<file path="config.mk">
export PLATFORM = ihp-sg13g2
export DESIGN_NAME = instr_fetch_flat
export DESIGN_NICKNAME = d
export VERILOG_FILES = /design/src/rtl/fetch_pkg.sv /design/src/rtl/instr_fetch_if.sv /design/src/rtl/fetch_timer.sv /design/src/rtl/instr_fetch.sv /design/src/flat_wrapper.sv
export SDC_FILE = /design/constraint.sdc
export NUM_CORES = 1
export LEC_CHECK = 0
export ABC_AREA = 1
export BUFFER_PORTS_ARGS = -buffer_cell sg13g2_buf_2
export CORE_ASPECT_RATIO = 0.8
export CORE_MARGIN = 20
export CORE_UTILIZATION = 49
export DETAILED_ROUTE_END_ITERATION = 10
export GPL_ROUTABILITY_DRIVEN = 1
export PLACE_DENSITY = 0.83
export SYNTH_ARGS = -nofsm -noshare
export SYNTH_HDL_FRONTEND = slang
export SYNTH_SLANG_ARGS = --single-unit
</file>
<file path="constraint.sdc">
create_clock -name clock -period 1.6 [get_ports clock]
set_clock_uncertainty 0.1 [all_clocks]
set_input_delay 0.32 -clock clock [delete_from_list [all_inputs] [get_ports clock]]
set_output_delay 0.32 -clock clock [all_outputs]
set_load 0.02 [all_outputs]
</file>
<file path="src/rtl/fetch_pkg.sv">
// Shared types and constants for the instruction-fetch stage: FSM states,
// instruction-field bit positions, and the default memory wait limit.
package fetch_pkg;

  typedef enum logic [1:0] {
    IDLE  = 2'd0,
    REQ   = 2'd1,
    FAULT = 2'd2
  } fetch_state_t;

  localparam int R1_MSB     = 7;
  localparam int R1_LSB     = 6;
  localparam int R2_MSB     = 5;
  localparam int R2_LSB     = 4;
  localparam int OPCODE_MSB = 3;
  localparam int OPCODE_LSB = 0;
  localparam int IMM3_MSB   = 5;
  localparam int IMM3_LSB   = 3;
  localparam int IMM4_MSB   = 7;
  localparam int IMM4_LSB   = 4;
  localparam int IMM5_MSB   = 7;
  localparam int IMM5_LSB   = 3;

  localparam int DEF_TIMEOUT = 15;

endpackage

</file>
<file path="src/rtl/instr_fetch_if.sv">
// Fetch-stage bundle: control requests, memory read port, IR and decoded fields.
// master = fetch unit side, slave = control FSM / memory / decode side.
interface instr_fetch_if #(parameter int PC_W = 8);
  logic            fetch;
  logic            pc_ld;
  logic [PC_W-1:0] pc_in;
  logic            mem_rd;
  logic [PC_W-1:0] mem_addr;
  logic            mem_rdy;
  logic [7:0]      mem_data;
  logic [7:0]      ir;
  logic            ir_valid;
  logic [PC_W-1:0] pc;
  logic            busy;
  logic            fault;
  logic [1:0]      r1;
  logic [1:0]      r2;
  logic [3:0]      opcode;
  logic [2:0]      imm3;
  logic [3:0]      imm4;
  logic [4:0]      imm5;

  modport master (
    input  fetch, pc_ld, pc_in, mem_rdy, mem_data,
    output mem_rd, mem_addr, ir, ir_valid, pc, busy, fault,
           r1, r2, opcode, imm3, imm4, imm5
  );

  modport slave (
    output fetch, pc_ld, pc_in, mem_rdy, mem_data,
    input  mem_rd, mem_addr, ir, ir_valid, pc, busy, fault,
           r1, r2, opcode, imm3, imm4, imm5
  );
endinterface

</file>
<file path="src/rtl/fetch_timer.sv">
// Saturating memory-wait counter; o_expire is high during the cycle whose
// stall would bring the count to LIMIT, so the FSM can leave REQ on that edge.
module fetch_timer #(
  parameter int LIMIT = 15
) (
  input  logic clock,
  input  logic reset,
  input  logic i_clr,
  input  logic i_cnt,
  output logic o_expire
);

  logic [7:0] r_cnt;

  always_ff @(posedge clock or posedge reset) begin
    if (reset) begin
      r_cnt <= 8'd0;
    end else if (i_clr) begin
      r_cnt <= 8'd0;
    end else if (i_cnt && (r_cnt != 8'hFF)) begin
      r_cnt <= r_cnt + 8'd1;
    end
  end

  assign o_expire = i_cnt && (r_cnt >= 8'(LIMIT - 1));

endmodule

</file>
<file path="src/rtl/instr_fetch.sv">
// Instruction fetch: one byte per request, IR/PC update two edges after fetch at best,
// stalls in REQ while mem_rdy is low. FETCH_TIMEOUT_EN adds a wait limit into FAULT.
module instr_fetch
  import fetch_pkg::*;
#(
  parameter int PC_W    = 8,
  parameter int TIMEOUT = DEF_TIMEOUT
) (
  input  logic           clock,
  input  logic           reset,
  instr_fetch_if.master  bus
);

  if ((TIMEOUT < 1) || (TIMEOUT > 255)) begin : g_bad_timeout
    $error("instr_fetch: TIMEOUT must be in 1..255");
  end

  fetch_state_t    r_state, w_state;
  logic [PC_W-1:0] r_pc, w_pc;
  logic [PC_W-1:0] r_pend, w_pend;
  logic            r_pend_vld, w_pend_vld;
  logic [7:0]      r_ir, w_ir;
  logic            r_ir_valid, w_ir_valid;
  logic            w_expire;

`ifdef FETCH_TIMEOUT_EN
  logic w_tmr_clr;
  logic w_tmr_cnt;

  assign w_tmr_clr = (r_state == IDLE) && bus.fetch;
  assign w_tmr_cnt = (r_state == REQ) && !bus.mem_rdy;

  fetch_timer #(.LIMIT(TIMEOUT)) u_timer (
    .clock    (clock),
    .reset    (reset),
    .i_clr    (w_tmr_clr),
    .i_cnt    (w_tmr_cnt),
    .o_expire (w_expire)
  );

  assign bus.fault = (r_state == FAULT);
`else
  assign w_expire  = 1'b0;
  assign bus.fault = 1'b0;
`endif

  always_ff @(posedge clock or posedge reset) begin
    if (reset) begin
      r_state    <= IDLE;
      r_pc       <= '0;
      r_pend     <= '0;
      r_pend_vld <= 1'b0;
      r_ir       <= 8'h00;
      r_ir_valid <= 1'b0;
    end else begin
      r_state    <= w_state;
      r_pc       <= w_pc;
      r_pend     <= w_pend;
      r_pend_vld <= w_pend_vld;
      r_ir       <= w_ir;
      r_ir_valid <= w_ir_valid;
    end
  end

  always_comb begin
    w_state    = r_state;
    w_pc       = r_pc;
    w_pend     = r_pend;
    w_pend_vld = r_pend_vld;
    w_ir       = r_ir;
    w_ir_valid = r_ir_valid;
    unique case (r_state)
      IDLE: begin
        if (bus.fetch) begin
          w_state    = REQ;
          w_ir_valid = 1'b0;
          if (bus.pc_ld) begin
            w_pend     = bus.pc_in;
            w_pend_vld = 1'b1;
          end
        end else if (bus.pc_ld) begin
          w_pc = bus.pc_in;
        end
      end
      REQ: begin
        // A load arriving in the completing cycle is newest and wins.
        if (bus.pc_ld) begin
          w_pend     = bus.pc_in;
          w_pend_vld = 1'b1;
        end
        if (bus.mem_rdy) begin
          w_state    = IDLE;
          w_ir       = bus.mem_data;
          w_ir_valid = 1'b1;
          w_pc       = w_pend_vld ? w_pend : (r_pc + PC_W'(1));
          w_pend_vld = 1'b0;
        end else if (w_expire) begin
          w_state    = FAULT;
          w_pend_vld = 1'b0;
        end
      end
      FAULT: begin
        if (bus.pc_ld) begin
          w_state = IDLE;
          w_pc    = bus.pc_in;
        end
      end
      default: w_state = IDLE;
    endcase
  end

  assign bus.mem_rd   = (r_state == REQ);
  assign bus.busy     = (r_state != IDLE);
  assign bus.mem_addr = r_pc;
  assign bus.pc       = r_pc;
  assign bus.ir       = r_ir;
  assign bus.ir_valid = r_ir_valid;
  assign bus.r1       = r_ir[R1_MSB:R1_LSB];
  assign bus.r2       = r_ir[R2_MSB:R2_LSB];
  assign bus.opcode   = r_ir[OPCODE_MSB:OPCODE_LSB];
  assign bus.imm3     = r_ir[IMM3_MSB:IMM3_LSB];
  assign bus.imm4     = r_ir[IMM4_MSB:IMM4_LSB];
  assign bus.imm5     = r_ir[IMM5_MSB:IMM5_LSB];

endmodule
</file>
<file path="src/flat_wrapper.sv">
// flat-port wrapper written by rule: the top's interface ports become plain ports
module instr_fetch_flat import fetch_pkg::*;
#(
  parameter int PC_W    = 8,
  parameter int TIMEOUT = DEF_TIMEOUT
)
  (clock, reset, bus_fetch, bus_pc_ld, bus_pc_in, bus_mem_rdy, bus_mem_data, bus_mem_rd, bus_mem_addr, bus_ir, bus_ir_valid, bus_pc, bus_busy, bus_fault, bus_r1, bus_r2, bus_opcode, bus_imm3, bus_imm4, bus_imm5);
  instr_fetch_if #(.PC_W(PC_W)) bus_i ();
  input  logic clock;
  input  logic reset;
  input wire logic [$bits(bus_i.fetch)-1:0] bus_fetch;
  input wire logic [$bits(bus_i.pc_ld)-1:0] bus_pc_ld;
  input wire logic [$bits(bus_i.pc_in)-1:0] bus_pc_in;
  input wire logic [$bits(bus_i.mem_rdy)-1:0] bus_mem_rdy;
  input wire logic [$bits(bus_i.mem_data)-1:0] bus_mem_data;
  output wire logic [$bits(bus_i.mem_rd)-1:0] bus_mem_rd;
  output wire logic [$bits(bus_i.mem_addr)-1:0] bus_mem_addr;
  output wire logic [$bits(bus_i.ir)-1:0] bus_ir;
  output wire logic [$bits(bus_i.ir_valid)-1:0] bus_ir_valid;
  output wire logic [$bits(bus_i.pc)-1:0] bus_pc;
  output wire logic [$bits(bus_i.busy)-1:0] bus_busy;
  output wire logic [$bits(bus_i.fault)-1:0] bus_fault;
  output wire logic [$bits(bus_i.r1)-1:0] bus_r1;
  output wire logic [$bits(bus_i.r2)-1:0] bus_r2;
  output wire logic [$bits(bus_i.opcode)-1:0] bus_opcode;
  output wire logic [$bits(bus_i.imm3)-1:0] bus_imm3;
  output wire logic [$bits(bus_i.imm4)-1:0] bus_imm4;
  output wire logic [$bits(bus_i.imm5)-1:0] bus_imm5;
  assign bus_i.fetch = bus_fetch;
  assign bus_i.pc_ld = bus_pc_ld;
  assign bus_i.pc_in = bus_pc_in;
  assign bus_i.mem_rdy = bus_mem_rdy;
  assign bus_i.mem_data = bus_mem_data;
  assign bus_mem_rd = bus_i.mem_rd;
  assign bus_mem_addr = bus_i.mem_addr;
  assign bus_ir = bus_i.ir;
  assign bus_ir_valid = bus_i.ir_valid;
  assign bus_pc = bus_i.pc;
  assign bus_busy = bus_i.busy;
  assign bus_fault = bus_i.fault;
  assign bus_r1 = bus_i.r1;
  assign bus_r2 = bus_i.r2;
  assign bus_opcode = bus_i.opcode;
  assign bus_imm3 = bus_i.imm3;
  assign bus_imm4 = bus_i.imm4;
  assign bus_imm5 = bus_i.imm5;
  instr_fetch #(.PC_W(PC_W), .TIMEOUT(TIMEOUT)) u_core (.clock(clock), .reset(reset), .bus(bus_i));
endmodule
</file>
# After elaboration in Yosys (flattened, before gate mapping)
# Index checks and enable logic that the tools add are counted.
# totals
reg_bits	28
latch_bits	0
ramBits	0
romBits	0
inputBits	21
out_inout_bits	48
memories	0
# classes
n_addsub	1
mul	0
n_div	0
magnitude_cmp	0
n_eq_ne	6
n_shift	0
muxes	20
n_bitwise	0
reduce_logical	9
# ops
operator	n
2-to-1 mux 8 bit	6
one-hot mux 8 bit (3 select lines)	1
one-hot mux 8 bit (2 select lines)	1
AND reduction 3 bit	3
adder 8 x 1 -> 8 bit (second input constant)	1
!= test 2 bit (second input constant)	4
2-to-1 mux 1 bit	6
2-to-1 mux 2 bit	3
one-hot mux 2 bit (3 select lines)	1
one-hot mux 1 bit (2 select lines)	2
AND reduction 2 bit	2
nonzero test 2 bit	2
nonzero test 3 bit	1
equality test 2 x 1 -> 1 bit (second input constant)	1
equality test 2 bit (second input constant)	1
zero test 2 bit	1

# Logic depth before layout (Yosys ltp)
# Gate-level depths: netlist of run 1.
# logic_depth
word_depth	5
ltp_mapped	8
ltp_nobuf	7

# Least setup slack after synthesis of run 1
# OpenSTA, ideal clock, no wires.
# synth_timing
path_type	input -> register
startpoint	input bus_fetch
endpoint	register u_core.r_pc[2], in the netlist u_core.bus.mem_addr[2]
setup_time_ps	134
arrival_ps	995
required_time_ps	1366
path_slack_ps	371
cell_stages	7
path_buffers	0
cell_sequence	nor2_2 -> inv_4 -> o21ai_1 -> inv_4 -> a221oi_1 -> nand2b_1 -> o21ai_1
# synth_via
elab_chain_len	2
# synth_lines
element	line_no	source
from (decl)	flat_wrapper.sv:11	input wire logic [$bits(bus_i.fetch)-1:0] bus_fetch;
!= test 2 bit (no source line)	n/a	
AND reduction 3 bit (no source line)	n/a	
to (signal assigned)	instr_fetch.sv:57	r_pc <= w_pc;
to (decl)	instr_fetch.sv:19	logic [PC_W-1:0] r_pc, w_pc;
# No other way between the ends.
# A chain may end at the register's enable or synchronous reset.

# Worst setup path after layout of run 1
# layout_timing
startpoint	register u_core.r_state[0]
endpoint	register u_core.r_pc[5], in the netlist u_core.bus.mem_addr[5]
# layout_via
elab_chain_len	3
elab_cells_between_ends	8
cone_classes	4 x eq/ne; 1 x mux; 3 x reduce/logical
# layout_lines
element	line_no	source
from (decl)	instr_fetch.sv:18	fetch_state_t r_state, w_state;
from (signal assigned)	instr_fetch.sv:56	r_state <= w_state;
equality test 2 x 1 -> 1 bit (tied with other cells)	instr_fetch.sv:72	unique case (r_state)
!= test 2 bit (no source line) / nonzero test 3 bit (equally long branches)	n/a	
AND reduction 3 bit (no source line)	n/a	
# Parallel ways exist; a longest one is shown, timed or not.

==> flow_metrics.tcl, run 1 <==
set metrics [dict create \
    crit_path_start_kind "flop" \
    diodes 0 \
    htreeDepth 2 \
    finalNetCount 257 \
    synth-main-ff-cell "dfrbpq_1" \
    cts_tree "built" \
    tns_ns 0 \
    critPathMaxFanout 8 \
    ir_drop_uv 3520 \
    cts_buffers 5 \
    dp_hpwl_um 4730 \
    synth_commonest_cells "buf_1 (33), dfrbpq_1 (27), inv_1 (23), o21ai_1 (19), nand2_1 (18)" \
    antenna_found_initial 0 \
    p_leak_nw 131 \
    grt_max_degree 9 \
    via_count 1270 \
    arrival_ns 1.31 \
    rows 16 \
    gp_congestion 0.547 \
    worstSetupPathType "flop to flop" \
    clk_latency_ns 0.20 \
    port_buffers 67 \
    fmax_mhz 753 \
    syn_nets 205 \
    start_util_pct 54.0 \
    synth_cell_type_count 24 \
    fp.dieArea_um2 13100 \
    ys_top_cells_by_area "dfrbpq_1 (49%), buf_1 (8.9%), o21ai_1 (6.4%), mux2_1 (6.1%), a21oi_1 (5.1%)" \
    yosys.area.top_type "dfrbpq_1" \
    critPathTopFamily "compound AO/OA/AOI/OAI gates" \
    track_usage_pct 6.09 \
    syn_area_per_cell_um2 14.6 \
    rsz0062_at_grt "false" \
    hp-class "flop to flop" \
    maxSlewViolCount 0 \
    route.metal4.wl_um 69 \
    place_ws_ns 0.187 \
    drv_fanout 0 \
    cp_cell_sequence "nor2_2, inv_4, o21ai_1, inv_4, buf_1, a21oi_1, a21oi_1" \
    maxCapViolCount 0 \
    synth_top_area_share_pct 49.1 \
    cts_resized 0 \
    yosysSeqAreaShare_pct 49.1 \
    ioPinCount 69 \
    finalWorstSetupSlack_ns 0.271 \
    vias_per_cell 5.40 \
    syn_area_um2 2690 \
    ant_nets 0 \
    postSynthCellCount 184 \
    period_share_pct 83.0 \
    finalWirelength_um 5600 \
    core-area_um2 4990 \
    dr_wl_metal3_um 2490 \
    drive_above_1_share_pct 32.8 \
    cts_sinks 27 \
    synth.most_common_cell "buf_1" \
    period_minus_slack_ns 1.33 \
    cts-root-buf "buf_4" \
    synth_compound_area_share_pct 16.0 \
    clk_pin_slew_ns 0.05 \
    fillCellCount 260 \
    grt_pass1_wl_um 8700 \
    finalSetupViolations 0 \
    drc 0 \
    hold_violations 0 \
    ys_warn_count 1 \
    wl_metal2_um 3050 \
    drt_pass1_iterations 4 \
    fin_total_pwr_mw 2.12 \
    crit_buf_inv 3 \
    synth_comb_area_leader "compound AO/OA/AOI/OAI gates" \
    die_h_um 106 \
    worst_slew_pin_slew_ns 0.353 \
    cp-end-kind "flop" \
    grt-ovfl-total 0 \
    area_delta_synth_final_pct 19.2 \
    status "completed" \
    synth_xor_area_share_pct 0.539 \
    post-cts-setup-buffer-count 0 \
    synth_mux_area_share_pct 6.06 \
    drt_iter0_drc 75 \
    crit_required_ns 1.58 \
    die_x_um 123 \
    max_stage_delay_ns 0.29 \
    relSlewSlack_pct 85.9 \
    cp_slowest_cell "o21ai_1" \
    first_global_vias 1300 \
    synth_seq_cells 27 \
    wl_per_cell_um 23.8 \
    ctsHoldBuffers 0 \
    powerDensity_nw_per_um2 661 \
    well_tap_count 0 \
    clk_path_buf_depth 2 \
    synth-simple-area-share_pct 12.8 \
]
[final timing paths]
kind | start | endpoint | slack, ns | cells past startpoint
setup / recovery | u_core.r_state[0] | u_core.bus.mem_addr[5] | 0.27 | 7
hold reg to reg | u_core.r_pend[6] | u_core.r_pend[6] | 0.21 | 2
max in group asynchronous | reset | u_core.r_pend[0] | 0.77 | 3
setup reg to reg | u_core.r_state[0] | u_core.bus.mem_addr[5] | 0.27 | 7
hold / removal | u_core.r_pend[6] | u_core.r_pend[6] | 0.21 | 2
min in group asynchronous | reset | u_core.bus.mem_addr[4] | 0.34 | 2
[report_power, final]
| group | total (mW) | switching, mW | internal (mW) |
|---|---|---|---|
| sequential | 1.19 | 0.0899 | 1.10 |
| clock | 0.258 | 0.140 | 0.118 |
| combinational | 0.679 | 0.408 | 0.271 |
[state kept, by name, indices dropped and copies added, names as in the netlist]
register	count
u_core.bus.mem_addr	8
u_core.r_state	1
u_core.bus.ir	8
u_core.bus.ir_valid	1
u_core.r_pend_vld	1
u_core.r_pend	8
[cells in the final DEF, fill, tap and decap left out, types with 5 or more instances in the layout]
cell / synthesis / routed
buf_4: 1 / 5
inv_1: 23 / 24
buf_2: 1 / 67
dfrbpq_1: 27 / 27
nand2_1: 18 / 18
mux2_1: 9 / 9
buf_1: 33 / 13
nor2_1: 11 / 11
a22oi_1: 5 / 5
a21oi_1: 15 / 15
o21ai_1: 19 / 19
[logic make-up after synthesis]
kind of cell / Yosys count
AND/OR/NAND/NOR: 42
other: 1
flip-flops: 27
AO/OA/AOI/OAI: 44
multiplexers: 9
XOR/XNOR: 1
buffers and inverters: 60
[stage by stage]
stage                     hold slack (ns)  std cells  utilization [%]  cell area (um^2)
after CTS                           0.208        235             64.3              3210
after global placement              0.194        229             62.8              3130
final                               0.207        235             64.3              3210
after global routing                0.202        235             64.3              3210
after floorplan                     0.181        184                -              2690
after detailed placement            0.198        229             62.8              3130
[routing by layer]
| layer | share of wire [%] | track usage [%] | up-vias |
|---|---|---|---|
| Metal1 | - | - | 695 |
| Metal4 | 1.2 | 0 | 0 |
| Metal5 | 0 | 0 | - |
| Metal3 | 44 | 9.41 | 14 |
| Metal2 | 54 | 16.0 | 561 |
[final cells by class]
cell class	instances	area [um^2]	share of cell area (%)
Timing Repair Buffer	80	702	21.9
Tie cell	1	7.26	0.226
Multi-Input combinational cell	96	954	29.7
Inverter	25	147	4.58
Clock buffer	5	72.6	2.26
Clock inverter	1	5.44	0.169
Sequential cell	27	1320	41.2
[worst min-delay path, delay by kind of cell (launching register included)]
| family | cells | cell delay (ns) |
|---|---|---|
| buffers and inverters | 1 | 0.04 |
| DFF | 1 | 0.18 |
| AOI/OAI and AO/OA | 1 | 0.06 |
Power figures use the tool's default switching activity.
==> run 2: changes to the inputs <==
- CORE_UTILIZATION: 49 -> 44
- PLACE_DENSITY: 0.83 -> 0.79
- clock period: 1.6 -> 1.22 ns (I/O delays scaled with it)
==> run 2 against run 1 <==
Clock-buffer cell count is the same. Critical path depth shrank 1. Via count grew 2.4%. Global-route usage shrank 0.23 points. Sequential power grew 30%. Combinational power grew 40%. First-iteration DRC count shrank 12%. Largest cell class unchanged.
==> flow_metrics.tcl, run 2 (synthesis results as in run 1) <==
set metrics [dict create \
    rows 17 \
    finalWorstSetupSlack_ns 0.116 \
    drc 0 \
    fmax_mhz 906 \
    arrival_ns 1.07 \
    cp_slowest_cell "dfrbpq_2" \
    maxCapViolCount 0 \
    multiInputGateArea_um2 954 \
    grt-ovfl-total 0 \
    final_cell_mix "buf_2 (71), dfrbpq_1 (25), inv_1 (23)" \
    diodes 0 \
    crit_required_ns 1.19 \
    first_global_vias 1356 \
    clk_path_buf_depth 2 \
    die_x_um 127 \
    core-area_um2 5580 \
    cts-root-buf "buf_4" \
    final-seq-area_um2 1330 \
    drt_pass1_iterations 4 \
    crit_path_start_kind "flop" \
    port_buffers 67 \
    final_common_cell "buf_2" \
    area_delta_synth_final_pct 24.4 \
    ioPinCount 69 \
    max_stage_delay_ns 0.20 \
    drt_iter0_drc 66 \
    powerDensity_nw_per_um2 846 \
    hp-class "primary input to flop" \
    rsz0062_at_grt "false" \
    hold_violations 0 \
    drv_fanout 0 \
    cp_cell_sequence "nand3_1, nor3_2, buf_1, a21oi_1, nand3b_1, a22oi_1" \
    cts_sinks 27 \
    cp-end-kind "flop" \
    drive_above_1_share_pct 34.7 \
    track_usage_pct 5.87 \
    hold-worst-slack_ns 0.134 \
    place_ws_ns 0.0346 \
    wl_per_cell_um 23.9 \
    worstSetupPathType "flop to flop" \
    grt_max_degree 9 \
    well_tap_count 0 \
    tns_ns 0 \
    cts_buffers 5 \
    grt_pass1_wl_um 8910 \
    fillCellCount 312 \
    start_util_pct 48.3 \
    worst_slew_pin_slew_ns 0.213 \
    p_leak_nw 159 \
    fp.dieArea_um2 14000 \
    clk_pin_slew_ns 0.05 \
    status "completed" \
    cts_tree "built" \
    period_minus_slack_ns 1.10 \
    clk_latency_ns 0.20 \
    via_count 1301 \
    period_share_pct 90.5 \
    fin_util_pct 60.0 \
    finalSetupViolations 0 \
    die_h_um 110 \
    relSlewSlack_pct 91.5 \
    ant_nets 0 \
    finalNetCount 270 \
    maxSlewViolCount 0 \
    htreeDepth 2 \
    ir_drop_uv 7700 \
    vias_per_cell 5.25 \
    antenna_found_initial 0 \
    ctsHoldBuffers 0 \
    dp_hpwl_um 4930 \
    finalWirelength_um 5920 \
    critPathMaxFanout 5 \
    gp_congestion 0.511 \
]
## run 2: cell types whose count changed in the layout (fill, tap and decap cells not counted)
cell	change
dfrbpq_2	+2
dfrbpq_1	-2
buf_2	+4
inv_2	+1
inv_1	-1
buf_8	+2
buf_1	+7
## run 2: cell type report
type | count | share of cell area (%)
tie cells | 1 | 0.217
multi-input cells | 96 | 28.5
flip-flops and latches | 27 | 39.6
clock buffers | 5 | 2.17
inverters | 25 | 4.44
repair buffers | 93 | 25.0
clock inverters | 1 | 0.162
## run 2: path summary, 6_finish.rpt
kind / cells past startpoint / slack [ns] / to / from
max: 6 / 0.12 / u_core.bus.mem_addr[6] / u_core.bus.mem_addr[2]
min: 2 / 0.13 / u_core.bus.ir[4] / bus_mem_data[4]
max reg2reg: 6 / 0.12 / u_core.bus.mem_addr[6] / u_core.bus.mem_addr[2]
min reg2reg: 2 / 0.21 / u_core.r_pend[0] / u_core.r_pend[0]
max in group asynchronous: 3 / 0.51 / u_core.bus.mem_addr[1] / reset
min in group asynchronous: 2 / 0.25 / u_core.bus.ir[3] / reset
## run 2: repair_timing
action | CTS | global route
resized for setup | 0 | 5
setup buffers | 0 | 3
endpoints found under the setup margin | 0 | 4
## run 2: critical path, delay by kind of cell (launching register included)
family	cells	cell delay, ns
AND/OR/NAND/NOR	3	0.43
flip-flops	1	0.20
AO/OA/AOI/OAI	2	0.13
buffers and inverters	1	0.11
## run 2: power by group
| group | switching, mW | total, mW | internal (mW) |
|---|---|---|---|
| sequential | 0.107 | 1.55 | 1.44 |
| clock | 0.184 | 0.338 | 0.154 |
| combinational | 0.563 | 0.948 | 0.385 |
## run 2: per-layer routing
metal | up-vias | share of wire (%) | wire, um | GRT usage (%)
Metal1 | 720 | - | - | -
Metal2 | 567 | 54 | 3190 | 14.3
Metal3 | 14 | 45 | 2670 | 9.68
Metal4 | 0 | 0.95 | 56 | 0
Metal5 | - | 0 | 0 | 0
## run 2: stage by stage
stage	cells	total power [mW]	cell area, um^2
floorplan	184	2.15	2690
global placement	239	2.49	3240
detailed placement	239	2.51	3240
CTS	245	2.85	3320
global route	248	2.98	3350
finish	248	2.83	3350
==> run 3: changes to the inputs <==
- BUFFER_PORTS_ARGS: -buffer_cell sg13g2_buf_2 -> unset
- CORE_UTILIZATION: 44 -> 55
- DONT_BUFFER_PORTS: unset -> 1
- PLACE_DENSITY: 0.79 -> 0.78
==> run 3 against run 2 <==
Clock-buffer cell count unchanged. Critical path depth grew 2. Wire length is 13% lower. Highest routed layer unchanged. Critical endpoint is now u_core.bus.mem_addr[0]. Sequential power grew 4%. Largest power group unchanged. Utilization increased by 2.3 points. Hold slack worse by 0.067 ns. Via count decreased by 6.0%. Sequential share of layout area up 8.5 points. Die area shrank 13%. Register-to-register slack worse by 0.04 ns. Global-route usage grew 0.22 points. Combinational power down 32%.
==> flow_metrics.tcl, run 3 (synthesis results as in run 1) <==
set metrics [dict create \
    status "completed" \
    ir_drop_uv 4800 \
    dp_hpwl_um 4100 \
    hold_violations 0 \
    clk_pin_slew_ns 0.05 \
    cts_resized 0 \
    cts-root-buf "buf_4" \
    reg2reg_depth 8 \
    rrSetupSlack_ns 0.07 \
    drt_pass1_iterations 4 \
    min-delay-start "bus_mem_data[0]" \
    core-area_um2 4410 \
    critPathMaxFanout 5 \
    crit_path_start_kind "flop" \
    rows 15 \
    start_util_pct 61.1 \
    powerDensity_nw_per_um2 939 \
    finalWirelength_um 5170 \
    gp_congestion 0.496 \
    place_ws_ns 0.0811 \
    dr_wl_metal3_um 2450 \
    cp-end-kind "flop" \
    finalNetCount 209 \
    period_share_pct 94.0 \
    route.metal4.wl_um 239 \
    finalSetupViolations 0 \
    cts_sinks 27 \
    ioPinCount 69 \
    relSlewSlack_pct 85.5 \
    arrival_ns 1.13 \
    drv_fanout 0 \
    rr_startpoint "u_core.r_state[0]" \
    wl_metal2_um 2480 \
    finalWorstSetupSlack_ns 0.0738 \
    first_global_vias 1224 \
    final_cell_mix "buf_1 (28), dfrbpq_1 (27), inv_1 (24)" \
    p_leak_nw 117 \
    r2r_end "u_core.bus.mem_addr[0]" \
    fp.dieArea_um2 12100 \
    antenna_found_initial 0 \
    grt_pass1_wl_um 8060 \
    drt_iter0_drc 123 \
    die_h_um 103 \
    worst_slew_pin_slew_ns 0.364 \
    hold-worst-slack_ns 0.0670 \
    crit_required_ns 1.20 \
    clk_path_buf_depth 2 \
    postPlaceCellArea_um2 2630 \
    hp-class "primary input to flop" \
    htreeDepth 2 \
    well_tap_count 0 \
    fmax_mhz 872 \
    clk_latency_ns 0.20 \
    port_buffers 0 \
    period_minus_slack_ns 1.15 \
    grt_max_degree 18 \
    wl_per_cell_um 27.6 \
    track_usage_pct 6.09 \
    area_delta_synth_final_pct 2.02 \
    ant_nets 0 \
    fin_total_pwr_mw 2.58 \
    vias_per_cell 6.54 \
    worstSetupPathType "flop to flop" \
    maxCapViolCount 0 \
    fillCellCount 230 \
    drive_above_1_share_pct 7.49 \
    drc 0 \
    final_common_cell "buf_1" \
    holdPathStages 1 \
    maxSlewViolCount 0 \
    cts_buffers 5 \
    min_to "u_core.bus.ir[0]" \
    via_count 1223 \
    grt-ovfl-total 0 \
    finalInstanceArea_um2 2750 \
    die_x_um 118 \
    diodes 0 \
    cts_tree "built" \
]
run 3: cell type report:
| class | count | area [um^2] | area share (%) |
|---|---|---|---|
| clock inverter | 1 | 5.44 | 0.198 |
| multi-input combinational | 96 | 954 | 34.7 |
| tie | 1 | 7.26 | 0.264 |
| sequential | 27 | 1320 | 48.1 |
| clock buffer | 5 | 72.6 | 2.64 |
| timing repair buffer | 32 | 240 | 8.71 |
| inverter | 25 | 147 | 5.35 |
run 3: worst max-delay path, cell delays in order, from the launching register on:
cell,delay [ns]
dfrbpq_1,0.22
nor2_2,0.12
inv_4,0.04
o21ai_1,0.09
buf_2,0.12
buf_1,0.09
o21ai_1,0.07
a221oi_1,0.11
a21oi_1,0.06
run 3: routing by layer:
| metal | vias to the layer above | global-route usage, % | part of all wire [%] |
|---|---|---|---|
| Metal2 | 577 | 14.7 | 48 |
| Metal4 | 0 | 0 | 4.6 |
| Metal3 | 41 | 10.2 | 47 |
| Metal5 | - | 0 | 0 |
| Metal1 | 605 | - | - |
run 3: worst max-delay path by stage:
stage / startpoint / to / slack (ns) / depth (start not counted)
after floorplan: u_core.r_state[0] / u_core.bus.mem_addr[2] / 0.01 / 7
after global placement: bus_fetch / u_core.bus.mem_addr[4] / 0.11 / 7
after detailed placement: bus_fetch / u_core.bus.mem_addr[3] / 0.08 / 7
after CTS: u_core.r_state[0] / u_core.bus.mem_addr[3] / 0.07 / 7
after global routing: u_core.bus.mem_addr[1] / u_core.bus.mem_addr[7] / -0.03 / 7
final: u_core.r_state[0] / u_core.bus.mem_addr[0] / 0.07 / 8
run 3: power by group:
| part | switching [mW] | internal, mW | total (mW) |
|---|---|---|---|
| clock network | 0.182 | 0.154 | 0.336 |
| logic | 0.438 | 0.201 | 0.640 |
| registers | 0.168 | 1.44 | 1.61 |
| total | 0.789 | 1.79 | 2.58 |
run 3: repair_timing:
item	4_1_cts	5_1_grt
setup buffers	0	6
setup endpoints to repair	0	4
hold buffers	0	0
run 3: through the flow:
step	instances	util, %	setup TNS, ns
floorplan	184	-	0
global placement	175	59.5	0
detailed placement	175	59.5	0
CTS	181	61.3	0
global route	187	62.3	-0.0329
finish	187	62.3	0
